### config.mk
export PLATFORM = ihp-sg13g2
export DESIGN_NAME = timer_capture_reader
export DESIGN_NICKNAME = d
export VERILOG_FILES = /design/src/rtl/timer_capture_reader.sv
export SDC_FILE = /design/constraint.sdc
export NUM_CORES = 1
export LEC_CHECK = 0
export BUFFER_PORTS_ARGS = -buffer_cell sg13g2_buf_4
export CAP_MARGIN = 25
export CORE_UTILIZATION = 60
export CTS_BUF_LIST = sg13g2_buf_8
export CTS_CLUSTER_SIZE = 8
export DETAILED_ROUTE_END_ITERATION = 12
export HOLD_SLACK_MARGIN = 0.12
export PLACE_DENSITY_LB_ADDON = 0.1
export SLEW_MARGIN = 0
export SYNTH_ARGS = -nofsm -noshare
export SYNTH_HDL_FRONTEND = slang
export SYNTH_SLANG_ARGS = --single-unit
### constraint.sdc
create_clock -name CLK -period 1.7 [get_ports CLK]
set_input_delay 0.17 -clock CLK [delete_from_list [all_inputs] [get_ports CLK]]
set_output_delay 0.17 -clock CLK [all_outputs]
set_load 0.01 [all_outputs]
### src/rtl/timer_capture_reader.sv
// -----------------------------------------------------------------------------
// timer_capture_reader
//
// Input-capture and CPU readback companion for the byte-loaded 16-bit
// timer/counter unit. An asynchronous event pin is synchronised and
// glitch-filtered. A selected edge of the filtered level snapshots the live
// timer count. The CPU reads either the live count or the capture register as
// two bytes. Reading the low byte latches the matching high byte into a
// shadow, so the pair is always coherent.
//
// Ports
//   CLK          system clock
//   CPU_Reset    asynchronous, active-high reset
//   TIMER_VALUE  live count from the timer/counter unit
//   CAPTURE_IN   external event pin, asynchronous to CLK
//   CAP_EN       capture enable (synchroniser and filter always run)
//   EDGE_SEL     00 none, 01 rising, 10 falling, 11 both
//   CAP_ACK      one-cycle strobe clearing CAP_FLAG / CAP_OVERRUN
//   RD_SRC       read source: 0 live TIMER_VALUE, 1 capture register
//   RD_LSB       read strobe, low byte (also loads the high-byte shadow)
//   RD_MSB       read strobe, high byte (returns the shadow)
//   RD_DATA      registered read data, holds between reads
//   RD_VALID     one-cycle pulse one cycle after an accepted strobe
//   CAP_FLAG     capture pending
//   CAP_OVERRUN  capture occurred while a previous one was still pending
// -----------------------------------------------------------------------------
module timer_capture_reader #(
    parameter int WIDTH       = 16,  // fixed: two byte lanes
    parameter int SYNC_STAGES = 2,   // 2..4
    parameter int FILTER_LEN  = 3    // 1..15
) (
    input  logic             CLK,
    input  logic             CPU_Reset,
    input  logic [WIDTH-1:0] TIMER_VALUE,
    input  logic             CAPTURE_IN,
    input  logic             CAP_EN,
    input  logic [1:0]       EDGE_SEL,
    input  logic             CAP_ACK,
    input  logic             RD_SRC,
    input  logic             RD_LSB,
    input  logic             RD_MSB,
    output logic [7:0]       RD_DATA,
    output logic             RD_VALID,
    output logic             CAP_FLAG,
    output logic             CAP_OVERRUN
);

    // The filter counter is sized for the largest legal FILTER_LEN (15).
    localparam logic [3:0] FILT_LAST = 4'(FILTER_LEN - 1);

    // ------------------------------------------------------------------------
    // State
    // ------------------------------------------------------------------------
    logic [SYNC_STAGES-1:0] sync_q,     sync_d;
    logic                   filt_q,     filt_d;
    logic [3:0]             cnt_q,      cnt_d;
    logic [WIDTH-1:0]       cap_q,      cap_d;
    logic                   flag_q,     flag_d;
    logic                   overrun_q,  overrun_d;
    logic [WIDTH-9:0]       shadow_q,   shadow_d;
    logic [7:0]             rd_data_q,  rd_data_d;
    logic                   rd_valid_q, rd_valid_d;

    // Combinational helpers
    logic             sync_lvl;
    logic             toggle;
    logic             rise;
    logic             fall;
    logic             qual_edge;
    logic             capture;
    logic [WIDTH-1:0] rd_sel;

    // ------------------------------------------------------------------------
    // Next-state logic
    // ------------------------------------------------------------------------
    // NOTE: every signal assigned here gets a default first, so no path can
    // leave a value unassigned and infer a latch.
    always_comb begin
        sync_d     = {sync_q[SYNC_STAGES-2:0], CAPTURE_IN};
        sync_lvl   = sync_q[SYNC_STAGES-1];
        filt_d     = filt_q;
        cnt_d      = '0;
        toggle     = 1'b0;
        cap_d      = cap_q;
        flag_d     = flag_q;
        overrun_d  = overrun_q;
        shadow_d   = shadow_q;
        rd_data_d  = rd_data_q;
        rd_valid_d = 1'b0;

        // Filter: the level only moves after FILTER_LEN consecutive cycles of
        // disagreement; any agreeing sample discards the partial count.
        if (sync_lvl != filt_q) begin
            if (cnt_q == FILT_LAST) begin
                toggle = 1'b1;
                filt_d = ~filt_q;
            end else begin
                cnt_d = cnt_q + 4'd1;
            end
        end

        // An edge is the cycle on which the filtered level toggles; its
        // direction follows from the level before the toggle.
        rise      = toggle & ~filt_q;
        fall      = toggle &  filt_q;
        qual_edge = (rise & EDGE_SEL[0]) | (fall & EDGE_SEL[1]);
        capture   = CAP_EN & qual_edge;

        // A same-cycle ACK wins over the overrun but not over the new capture.
        if (capture) begin
            cap_d  = TIMER_VALUE;
            flag_d = 1'b1;
            if (CAP_ACK) begin
                overrun_d = 1'b0;
            end else if (flag_q) begin
                overrun_d = 1'b1;
            end
        end else if (CAP_ACK) begin
            flag_d    = 1'b0;
            overrun_d = 1'b0;
        end

        // Read path uses cap_q, so a coincident capture is not visible to the
        // read in the same cycle.
        rd_sel = RD_SRC ? cap_q : TIMER_VALUE;
        if (RD_LSB) begin
            rd_data_d  = rd_sel[7:0];
            shadow_d   = rd_sel[WIDTH-1:8];
            rd_valid_d = 1'b1;
        end else if (RD_MSB) begin
            rd_data_d  = shadow_q;
            rd_valid_d = 1'b1;
        end
    end

    // ------------------------------------------------------------------------
    // State registers
    // ------------------------------------------------------------------------
    // NOTE: sequential state uses non-blocking assignments so every register
    // samples the pre-edge values, independent of statement order.
    // NOTE: every register, including the capture register and shadow, is
    // reset so readback is deterministic straight out of reset.
    always_ff @(posedge CLK or posedge CPU_Reset) begin
        if (CPU_Reset) begin
            sync_q     <= '0;
            filt_q     <= 1'b0;
            cnt_q      <= '0;
            cap_q      <= '0;
            flag_q     <= 1'b0;
            overrun_q  <= 1'b0;
            shadow_q   <= '0;
            rd_data_q  <= '0;
            rd_valid_q <= 1'b0;
        end else begin
            sync_q     <= sync_d;
            filt_q     <= filt_d;
            cnt_q      <= cnt_d;
            cap_q      <= cap_d;
            flag_q     <= flag_d;
            overrun_q  <= overrun_d;
            shadow_q   <= shadow_d;
            rd_data_q  <= rd_data_d;
            rd_valid_q <= rd_valid_d;
        end
    end

    assign RD_DATA     = rd_data_q;
    assign RD_VALID    = rd_valid_q;
    assign CAP_FLAG    = flag_q;
    assign CAP_OVERRUN = overrun_q;

endmodule

## Yosys cells after proc, flatten, opt, wreduce, memory -nomap -nowiden

Index checks and enable logic that the tools add are counted.

| storage, ports and cells | value |
|---|---|
| logic and storage cells | 38 |
| bits in registers | 42 |
| input port bits | 26 |

| cells by class | value |
|---|---|
| reductions and logical operators | 5 |
| eq/ne operators | 2 |
| mux-type cells | 14 |
| add/subtract/negate cells | 1 |
| bitwise operators | 7 |

Operator list:

| operator | number |
|---|---|
| 2-to-1 mux 16 bit | 1 |
| 2-to-1 mux 8 bit | 2 |
| 2-to-1 mux 1 bit | 9 |
| 2-to-1 mux 4 bit | 2 |
| nonzero test 2 bit | 3 |
| bitwise AND 1 bit | 5 |
| adder 4 x 1 -> 4 bit (second input constant) | 1 |
| == test 4 x 2 -> 1 bit (second input constant) | 1 |
| AND reduction 2 bit | 2 |
| != test 1 bit | 1 |
| inverter 1 bit | 1 |
| bitwise OR 1 bit | 1 |

## Longest topological paths before layout

Gate-level depths: netlist of run 1.

| depth | value |
|---|---|
| depth in word-level cells | 9 |
| mapped depth | 6 |
| mapped depth without buffers | 4 |

## Worst setup path after synthesis of run 1

OpenSTA, ideal clock, no wires.

| timing path | value |
|---|---|
| path kind | register to register |
| start | register cnt_q[1] |
| end | register cap_q[10] |
| arrival | 869 ps |
| path buffers | 2 |
| required time | 1578 ps |
| period minus slack after synthesis | 990 ps |
| stages on the path, launching flop included | 7 |
| setup time | 122 ps |
| slack | 710 ps |
| path through | dfrbpq_1 > inv_4 > nor4_2 > and3_1 > buf_8 > buf_16 > mux2_1 |

| between the ends | value |
|---|---|
| word-level cells in the longest chain between the ends | 7 |

RTL lines:

| item | line | RTL |
|---|---|---|
| start: declaration | 56 | `logic [3:0] cnt_q, cnt_d;` |
| start signal: assignment | 157 | `cnt_q <= cnt_d;` |
| == test 4 x 2 -> 1 bit * | 94 | `if (cnt_q == FILT_LAST) begin` |
| 2-to-1 mux 1 bit * | 94 |  |
| 2-to-1 mux 1 bit * | 93 | `if (sync_lvl != filt_q) begin` |
| bitwise AND 1 bit, on equally long branches | 104, 105 |  |
| bitwise AND 1 bit | 106 | `qual_edge = (rise & EDGE_SEL[0]) \| (fall & EDGE_SEL[1]);` |
| bitwise OR 1 bit * | 106 |  |
| bitwise AND 1 bit * | 107 | `capture = CAP_EN & qual_edge;` |
| end signal: assignment | 158 | `cap_q <= cap_d;` |
| end: declaration | 57 | `logic [WIDTH-1:0] cap_q, cap_d;` |

Mark *: on every way between the ends. The rest lies on a longest branch, timed or not.
A chain may end at the register's enable or synchronous reset.

## Worst setup path after layout of run 1

| timing path | value |
|---|---|
| start | register cnt_q[1] |
| end | register cap_q[7] |

Same word-level chain as after synthesis.

==> reports/results.txt, run 1 <==
Global-route wire length before repair - 9439 µm
CP endpoint - cap_q[7]
Post-Syn Nets - 193
Synth cell count leaders - dfrbpq_1 (42), a21oi_1 (25), nor2_1 (19)
Synth top area share - 59.31%
Worst-Margin Slew - 231.8 ps
Final setup viols - 0
Max-slew violation count - 0
Switching Power - 0.5307 mW
Required @ worst endpoint - 1750 ps
# Max-Cap Violations - 0
Most common cell in the netlist - dfrbpq_1
Inst Count DP - 211
Antenna cell count - 0
Crit path max fanout - 7
RSZ-0062 raised after global routing - no
Power share of the clock group - 22.5%
GRT Total Usage - 7.118%
Comb power frac - 15.3%
Syn-to-layout area delta - 22.75%
Worst slack, placed - 441.1 ps
Chip width - 111.0 µm
Ys Warns - 1
Routed WL - 5741 µm
Critical path launch point - cnt_q[1]
Share of cells above drive strength 1 - 25.55%
Num ports - 37
Clock root buffer - buf_8
GP Congestion - 0.4922
Crit path time final - 1238 ps
Port Buffer Count - 36
Max clock buf depth - 2
Final #Nets - 249
Area leader, netlist - dfrbpq_1
Die area - 12330 µm²
FF-to-FF path depth - 5
Register bit total from synthesis - 42
Vias/cell - 5.952
Clock latency at the later pin of the worst-skew pair - 170 ps
# rows - 19
Leak pwr - 106.7 nW
Mapped Area - 3469 µm²
Cts repair resizes - 0
Crit path DAT - 1290 ps
1st-pass router iterations - 4
CTS tree - built
Status - finished clean
Setup TNS - 0 ps
Netlist cell types - 24
Detailed Place HPWL - 4552 µm
Final Non-Filler Cells - 227
Sink Count - 42
Hold crit path type - in2reg
Largest net degree at the start of global routing - 9
Relative max-transition margin - 90.75%
Final Hold Violating Endpoints - 0
Register-to-register setup slack - 460 ps
P_int - 2.384 mW
Vert. Die Dim - 111.0 µm
Initial Utilization - 64.10%
RR Endpoint - cap_q[7]
Max-fanout violation count - 0
Crit path capture type - flip-flop
CTS buffer count - 9
CORE AREA - 5412 µm²
Fmax - 807.9 MHz
Syn_area_per_cell - 20.77 µm²
Sw frac - 18.21%
Routed length per instance - 25.29 µm
PwrDens - 684.4 nW/µm²
Crit path launch type - flip-flop
Synth area leaders - dfrbpq_1 (59%), mux2_1 (8.4%), a21oi_1 (6.5%)
Share of power burned in registers - 62.2%
Via count - 1351
Tapcells - 0
Worst Setup Slack, final - 462.3 ps
Final total power - 2.914 mW
FILL cells - 214
GRT Residual Overflow - 0
Antenna-violating nets left - 0
Vias in the first global route - 1469
Sequential element share of the synthesized area - 59.31%
DRC - 0
Final Util - 78.68%
Skew final - 2.203 ps
Post-CTS Setup Bufs - 0
Synth Instances - 167
Top_reg_cell synth - dfrbpq_1
DRT iter0 DRCs - 78
Worst r2r src - cnt_q[1]
CP Class - reg2reg
Antenna violations before repair - 0
Final cycle utilization of the critical path - 72.81%
H-Tree Depth - 3
CTS clock-pin slew for the worst setup and hold paths - 30 ps
Maximum VDD drop - 5.755 mV
==> flip-flops by register name, indices dropped and copies added (netlist names) <==
name and cells:
cap_q 16, RD_DATA 8, shadow_q 8, cnt_q 4, sync_q 2, CAP_FLAG 1, CAP_OVERRUN 1, RD_VALID 1
filt_q 1
==> power by group through the flow <==
stage | combinational (mW) | sequential, mW | clock (mW)
floorplan | 0.305 | 1.80 | 0
global placement | 0.420 | 1.81 | 0
detailed placement | 0.443 | 1.83 | 0
CTS | 0.448 | 1.81 | 0.661
global route | 0.491 | 1.84 | 0.707
finish | 0.447 | 1.81 | 0.654
==> kinds of logic after synthesis <==
kind of cell | synth area share, %
buf+inv | 4.341
simple gates | 12.03
mux | 13.55
xor+xnor | 1.255
compound gates | 9.519
flops | 59.31
==> worst min-delay path by stage <==
stage                    start           to  slack [ps]  cells past startpoint
6_report                RD_LSB  shadow_q[0]         190                      2
5_1_grt        TIMER_VALUE[14]    cap_q[14]         180                      2
4_1_cts        TIMER_VALUE[14]    cap_q[14]         190                      2
3_5_place_dp         sync_q[0]    sync_q[1]         190                      0
3_3_place_gp         sync_q[0]    sync_q[1]         180                      0
2_1_floorplan        sync_q[0]    sync_q[1]         180                      0
==> critical path, cell delays in order, from the launching register on <==
cell and delay, ps:
dfrbpq_1 220, inv_4 50, nor4_2 180, and3_1 270, buf_1 200, mux2_2 210
==> final cells by class <==
class                           instances  area [µm²]  share of cell area [%]
Sequential cell                        42        2058                   48.32
Multi-Input combinational cell        112        1261                   29.61
Timing Repair Buffer                   56       678.6                   15.94
Clock buffer                            9       212.3                   4.985
Clock inverter                          6       32.66                  0.7669
Inverter                                2       16.33                  0.3835
==> repair_timing <==
| action | CTS | global route |
|---|---|---|
| hold endpoints to repair | 1 | 0 |
| endpoints found under the setup margin | 0 | 0 |
| hold buffers | 1 | 0 |
==> metal layers <==
layer   GRT usage (%)  vias up  part of all wire [%]  routed length [µm]
Metal2          19.45      617                    57                3250
Metal1              -      723                     -                   -
Metal5              0        -                     0                   0
Metal3          10.20       11                    42                2397
Metal4        0.03905        0                   1.6                  94
==> through the flow <==
stage / cell area, µm² / hold slack, ps
6_report: 4258 / 189.1
5_1_grt: 4258 / 178.7
4_1_cts: 4258 / 186.4
3_5_place_dp: 3997 / 188.5
3_3_place_gp: 3997 / 184.6
2_1_floorplan: 3469 / 183.6
==> cells in the final DEF (no fill, tap or decap) <==
master and instances:
dlygate4sd3_1 1, nand3b_1 1, inv_1 7, buf_8 9, o21ai_1 10, and3_1 1, mux2_1 16, a21oi_1 25
mux2_2 9, buf_4 36, dfrbpq_1 42, nor2b_1 10, inv_4 1, nor2_1 19, xnor2_1 1, a21o_1 1
nand3_1 1, or2_1 1, or2_2 1, nor3_1 2, nand2_1 3, nor4_2 1, nand2b_1 8, buf_1 18
xor2_1 2, buf_2 1
Power figures use the tool's default switching activity.
==> run 2: changes to the inputs <==
Settings changed: CORE_UTILIZATION 60 to 51.
Clock period 1.7 ns to 1 ns, I/O delays scaled along.
==> reports/results.txt, run 2 (same netlist as run 1, synthesis figures left out) <==
Syn-to-layout area delta - 27.56%
Vias/cell - 5.817
Required @ worst endpoint - 1050 ps
Hold crit path type - in2reg
CORE AREA - 6516 µm²
Routed WL - 5865 µm
RSZ-0062 raised after global routing - yes
Worst-Margin Slew - 220.0 ps
Chip width - 117.5 µm
Leak pwr - 165.0 nW
Clock latency at the later pin of the worst-skew pair - 170 ps
Max reg flops - 16
Crit path max fanout - 6
Worst Setup Slack, final - 39.01 ps
Slowest stage delay, CP - 200 ps
Vert. Die Dim - 117.5 µm
Maximum VDD drop - 9.906 mV
GRT Total Usage - 6.149%
Antenna violations before repair - 0
Final total power - 5.005 mW
Cell depth of the worst setup path - 4
Commonest non-fill, non-tap cell in the layout - dfrbpq_1
Critical path launch point - cnt_q[0]
Max-fanout violation count - 0
Crit path capture type - flip-flop
DRT iter0 DRCs - 58
Final Instance Area - 4425 µm²
Worst slack, placed - -44.09 ps
Worst r2r src - cnt_q[0]
Commonest non-fill, non-tap cells in the layout - dfrbpq_1 (41), buf_4 (39), a21oi_1 (25)
# Max-Cap Violations - 0
Register-to-register setup slack - 40 ps
Via count - 1402
Max clock buf depth - 2
Largest net degree at the start of global routing - 9
GRT Residual Overflow - 0
Clock root buffer - buf_8
H-Tree Depth - 3
GP Congestion - 0.4922
CP Buf/Inv Count - 1
CTS tree - built
Antenna-violating nets left - 0
Final Hold Violating Endpoints - 0
Status - finished clean
CTS buffer count - 9
Routed length per instance - 24.34 µm
Crit-path leading delay family - simple AND/OR/NAND/NOR gates
Final cycle utilization of the critical path - 96.10%
Die area - 13800 µm²
Port Buffer Count - 36
1st-pass router iterations - 4
Global-route wire length before repair - 9360 µm
Crit path time final - 961.0 ps
Share of cells above drive strength 1 - 28.22%
FILL cells - 302
Skew final - 1.496 ps
FF-to-FF path depth - 4
Detailed Place HPWL - 4537 µm
Sink Count - 42
Setup TNS - 0 ps
PwrDens - 1131 nW/µm²
Top reg by flops - cap_q
Crit path DAT - 1010 ps
Crit path launch type - flip-flop
Cell breakdown of the critical path - nor4_2 -> and3_2 -> buf_4 -> mux2_2
Final setup viols - 0
CP max-delay cell - and3_2
Relative max-transition margin - 91.23%
Tapcells - 0
DRC - 0
CP endpoint - cap_q[0]
Max-slew violation count - 0
CTS clock-pin slew for the worst setup and hold paths - 30 ps
# rows - 21
CP Class - reg2reg
Area after DPL - 4111 µm²
Fmax - 1041 MHz
Num ports - 37
Final #Nets - 263
Antenna cell count - 0
RR Endpoint - cap_q[0]
Initial Utilization - 53.24%
Vias in the first global route - 1452
## run 2: worst reg2reg max path, stage delays in order, from the launching register on
cell and delay [ps]:
dfrbpq_1 190, nor4_2 150, and3_2 200, buf_4 130
mux2_2 180
## run 2: repair_timing
| item | in CTS | in global routing |
|---|---|---|
| hold buffers | 3 | 0 |
| setup endpoints to repair | 12 | 16 |
| setup buffers | 0 | 1 |
| resized for setup | 2 | 2 |
| gates cloned | 0 | 0 |
| hold endpoints to repair | 4 | 0 |
| pin swaps | 1 | 2 |
## run 2: per-stage QoR
step           hold WS [ps]  std cells  utilization [%]
2_1_floorplan         132.2        167                -
3_3_place_gp          189.7        222            63.10
5_1_grt               122.0        241            67.92
4_1_cts               123.3        240            67.70
3_5_place_dp          192.5        222            63.10
6_report              126.1        241            67.92
## run 2: cell type report
| type | instances | area, µm² | share of cell area (%) |
|---|---|---|---|
| multi-input cells | 112 | 1261 | 28.50 |
| clock buffers | 9 | 212.3 | 4.797 |
| inverters | 2 | 18.14 | 0.4100 |
| repair buffers | 70 | 841.9 | 19.02 |
| clock inverters | 6 | 32.66 | 0.7380 |
| flip-flops and latches | 42 | 2059 | 46.54 |
## run 2: per-layer routing
metal,vias up,wire (µm),GRT usage [%]
Metal5,-,19,0
Metal4,2,43,0
Metal3,17,2511,9.213
Metal2,633,3290,16.29
Metal1,750,-,-
## run 2: worst min path at each step
stage / start / endpoint / slack [ps] / cells after the start
2_1_floorplan: CAPTURE_IN / sync_q[0] / 130 / 0
4_1_cts: TIMER_VALUE[15] / cap_q[15] / 120 / 2
6_report: TIMER_VALUE[9] / cap_q[9] / 130 / 2
3_5_place_dp: CAPTURE_IN / sync_q[0] / 190 / 1
5_1_grt: TIMER_VALUE[9] / cap_q[9] / 120 / 2
3_3_place_gp: sync_q[0] / sync_q[1] / 190 / 0
## run 2: where the power goes
group          switching [mW]  internal, mW
registers               0.157          2.90
clock network           0.438         0.679
logic                   0.311         0.524
total                   0.906          4.10
==> run 3: changes to the inputs <==
--- a/config.mk
+++ b/config.mk
@@ -18,2 +18,3 @@
 export SYNTH_HDL_FRONTEND = slang
 export SYNTH_SLANG_ARGS = --single-unit
+export TNS_END_PERCENT = 50
==> constraint.sdc (replaced) <==
create_clock -name CLK -period 1 [get_ports CLK]
set_input_delay 0 -clock CLK [delete_from_list [all_inputs] [get_ports CLK]]
set_output_delay 0 -clock CLK [all_outputs]
set_load 0.01 [all_outputs]
==> reports/results.txt, run 3 (same netlist as run 1, synthesis figures left out) <==
Sink Count - 42
Vias in the first global route - 1564
Final cycle utilization of the critical path - 94.96%
Tapcells - 0
Sequential Area - 2063 µm²
Final #Nets - 279
CP Class - reg2reg
Commonest non-fill, non-tap cells in the layout - dfrbpq_1 (39), buf_4 (36), a21oi_1 (25)
Final Hold Violating Endpoints - 0
GRT Residual Overflow - 0
Area after DPL - 4099 µm²
Required @ worst endpoint - 1050 ps
Vert. Die Dim - 117.5 µm
Initial Utilization - 53.24%
Register-to-register setup slack - 50 ps
Syn-to-layout area delta - 36.14%
Critical path launch point - cnt_q[0]
Worst r2r src - cnt_q[0]
Antenna cell count - 0
Port Buffer Count - 36
CORE AREA - 6516 µm²
Routed WL - 5993 µm
Routed length per instance - 23.32 µm
Leak pwr - 155.0 nW
Crit path max fanout - 7
Worst-Margin Slew - 197.8 ps
DRC - 0
Crit path launch type - flip-flop
# rows - 21
Clock root buffer - buf_8
Fmax - 1053 MHz
Via count - 1435
Chip width - 117.5 µm
H-Tree Depth - 3
# Max-Cap Violations - 0
Largest net degree at the start of global routing - 9
1st-pass router iterations - 4
Final setup viols - 0
Maximum VDD drop - 7.499 mV
FF-to-FF path depth - 4
FILL cells - 275
Worst Setup Slack, final - 50.45 ps
Multi-input logic area - 1261 µm²
Top reg by flops - cap_q
Skew final - 1.932 ps
CTS clock-pin slew for the worst setup and hold paths - 30 ps
Crit path capture type - flip-flop
Status - finished clean
Max-fanout violation count - 0
Global-route wire length before repair - 9871 µm
Crit path time final - 949.6 ps
CTS buffer count - 9
CP endpoint - cap_q[3]
Hold crit path type - in2reg
GP Congestion - 0.4922
Commonest non-fill, non-tap cell in the layout - dfrbpq_1
Max clock buf depth - 2
Relative max-transition margin - 92.11%
Max-slew violation count - 0
CTS tree - built
Max reg flops - 16
Antenna-violating nets left - 0
Crit path DAT - 1000 ps
Num ports - 37
Worst slack, placed - -43.14 ps
Clock latency at the later pin of the worst-skew pair - 170 ps
RR Endpoint - cap_q[3]
Share of cells above drive strength 1 - 26.46%
Die area - 13800 µm²
DRT iter0 DRCs - 48
Vias/cell - 5.584
Antenna violations before repair - 0
Detailed Place HPWL - 4545 µm
PwrDens - 1070 nW/µm²
Final Instance Area - 4723 µm²
GRT Total Usage - 6.490%
[run 3: changes by cell type in the layout (fill, tap and decap cells not counted), sizes merged]
cell and delta:
buf -1, dlygate4sd3 +17
[run 3: routing by layer]
metal | track usage [%] | vias to the layer above | wire length, µm
Metal1 | - | 779 | -
Metal2 | 17.95 | 643 | 3558
Metal3 | 9.161 | 13 | 2387
Metal4 | 0 | 0 | 47
Metal5 | 0 | - | 0
[run 3: through the flow]
step           total power [mW]  hold slack [ps]  TNS [ps]  std cells  util, %
6_report                  5.054            134.3         0        257    72.49
5_1_grt                   5.266            136.7   -0.7951        257    72.49
4_1_cts                   5.057            128.1    -99.07        256    71.71
3_5_place_dp              3.895            93.21    -233.2        221    62.91
3_3_place_gp              3.850            92.59         0        221    62.91
2_1_floorplan             3.571            32.23         0        167        -
[run 3: how the worst min path moves through the flow]
stage / from / endpoint / cells after the start
floorplan: CAPTURE_IN / sync_q[0] / 0
global placement: CAPTURE_IN / sync_q[0] / 1
detailed placement: CAPTURE_IN / sync_q[0] / 1
CTS: RD_MSB / RD_DATA[1] / 4
global route: RD_MSB / RD_DATA[7] / 4
finish: RD_MSB / RD_DATA[1] / 4
[run 3: critical path, stage by stage (launching register included)]
cell      delay [ps]
dfrbpq_1         180
nor4_2           150
and3_2           220
buf_8            110
mux2_2           170
[run 3: power by group]
group,internal [mW],total (mW),switching (mW)
sequential,2.90,3.06,0.160
clock,0.679,1.11,0.435
combinational,0.564,0.880,0.316
total,4.14,5.05,0.911
[run 3: cell type report]
cell class	instances	share of cell area [%]
clock buffer	9	4.495
clock inverter	6	0.6915
inverter	2	0.3458
multi-input combinational	112	26.70
sequential	42	43.68
timing repair buffer	86	24.09
[run 3: what timing repair did]
action / CTS / global route
pin swaps: 1 / 2
hold endpoints to repair: 35 / 0
setup buffers: 0 / 1
hold buffers: 20 / 0
setup endpoints to repair: 16 / 16
resized for setup: 1 / 9
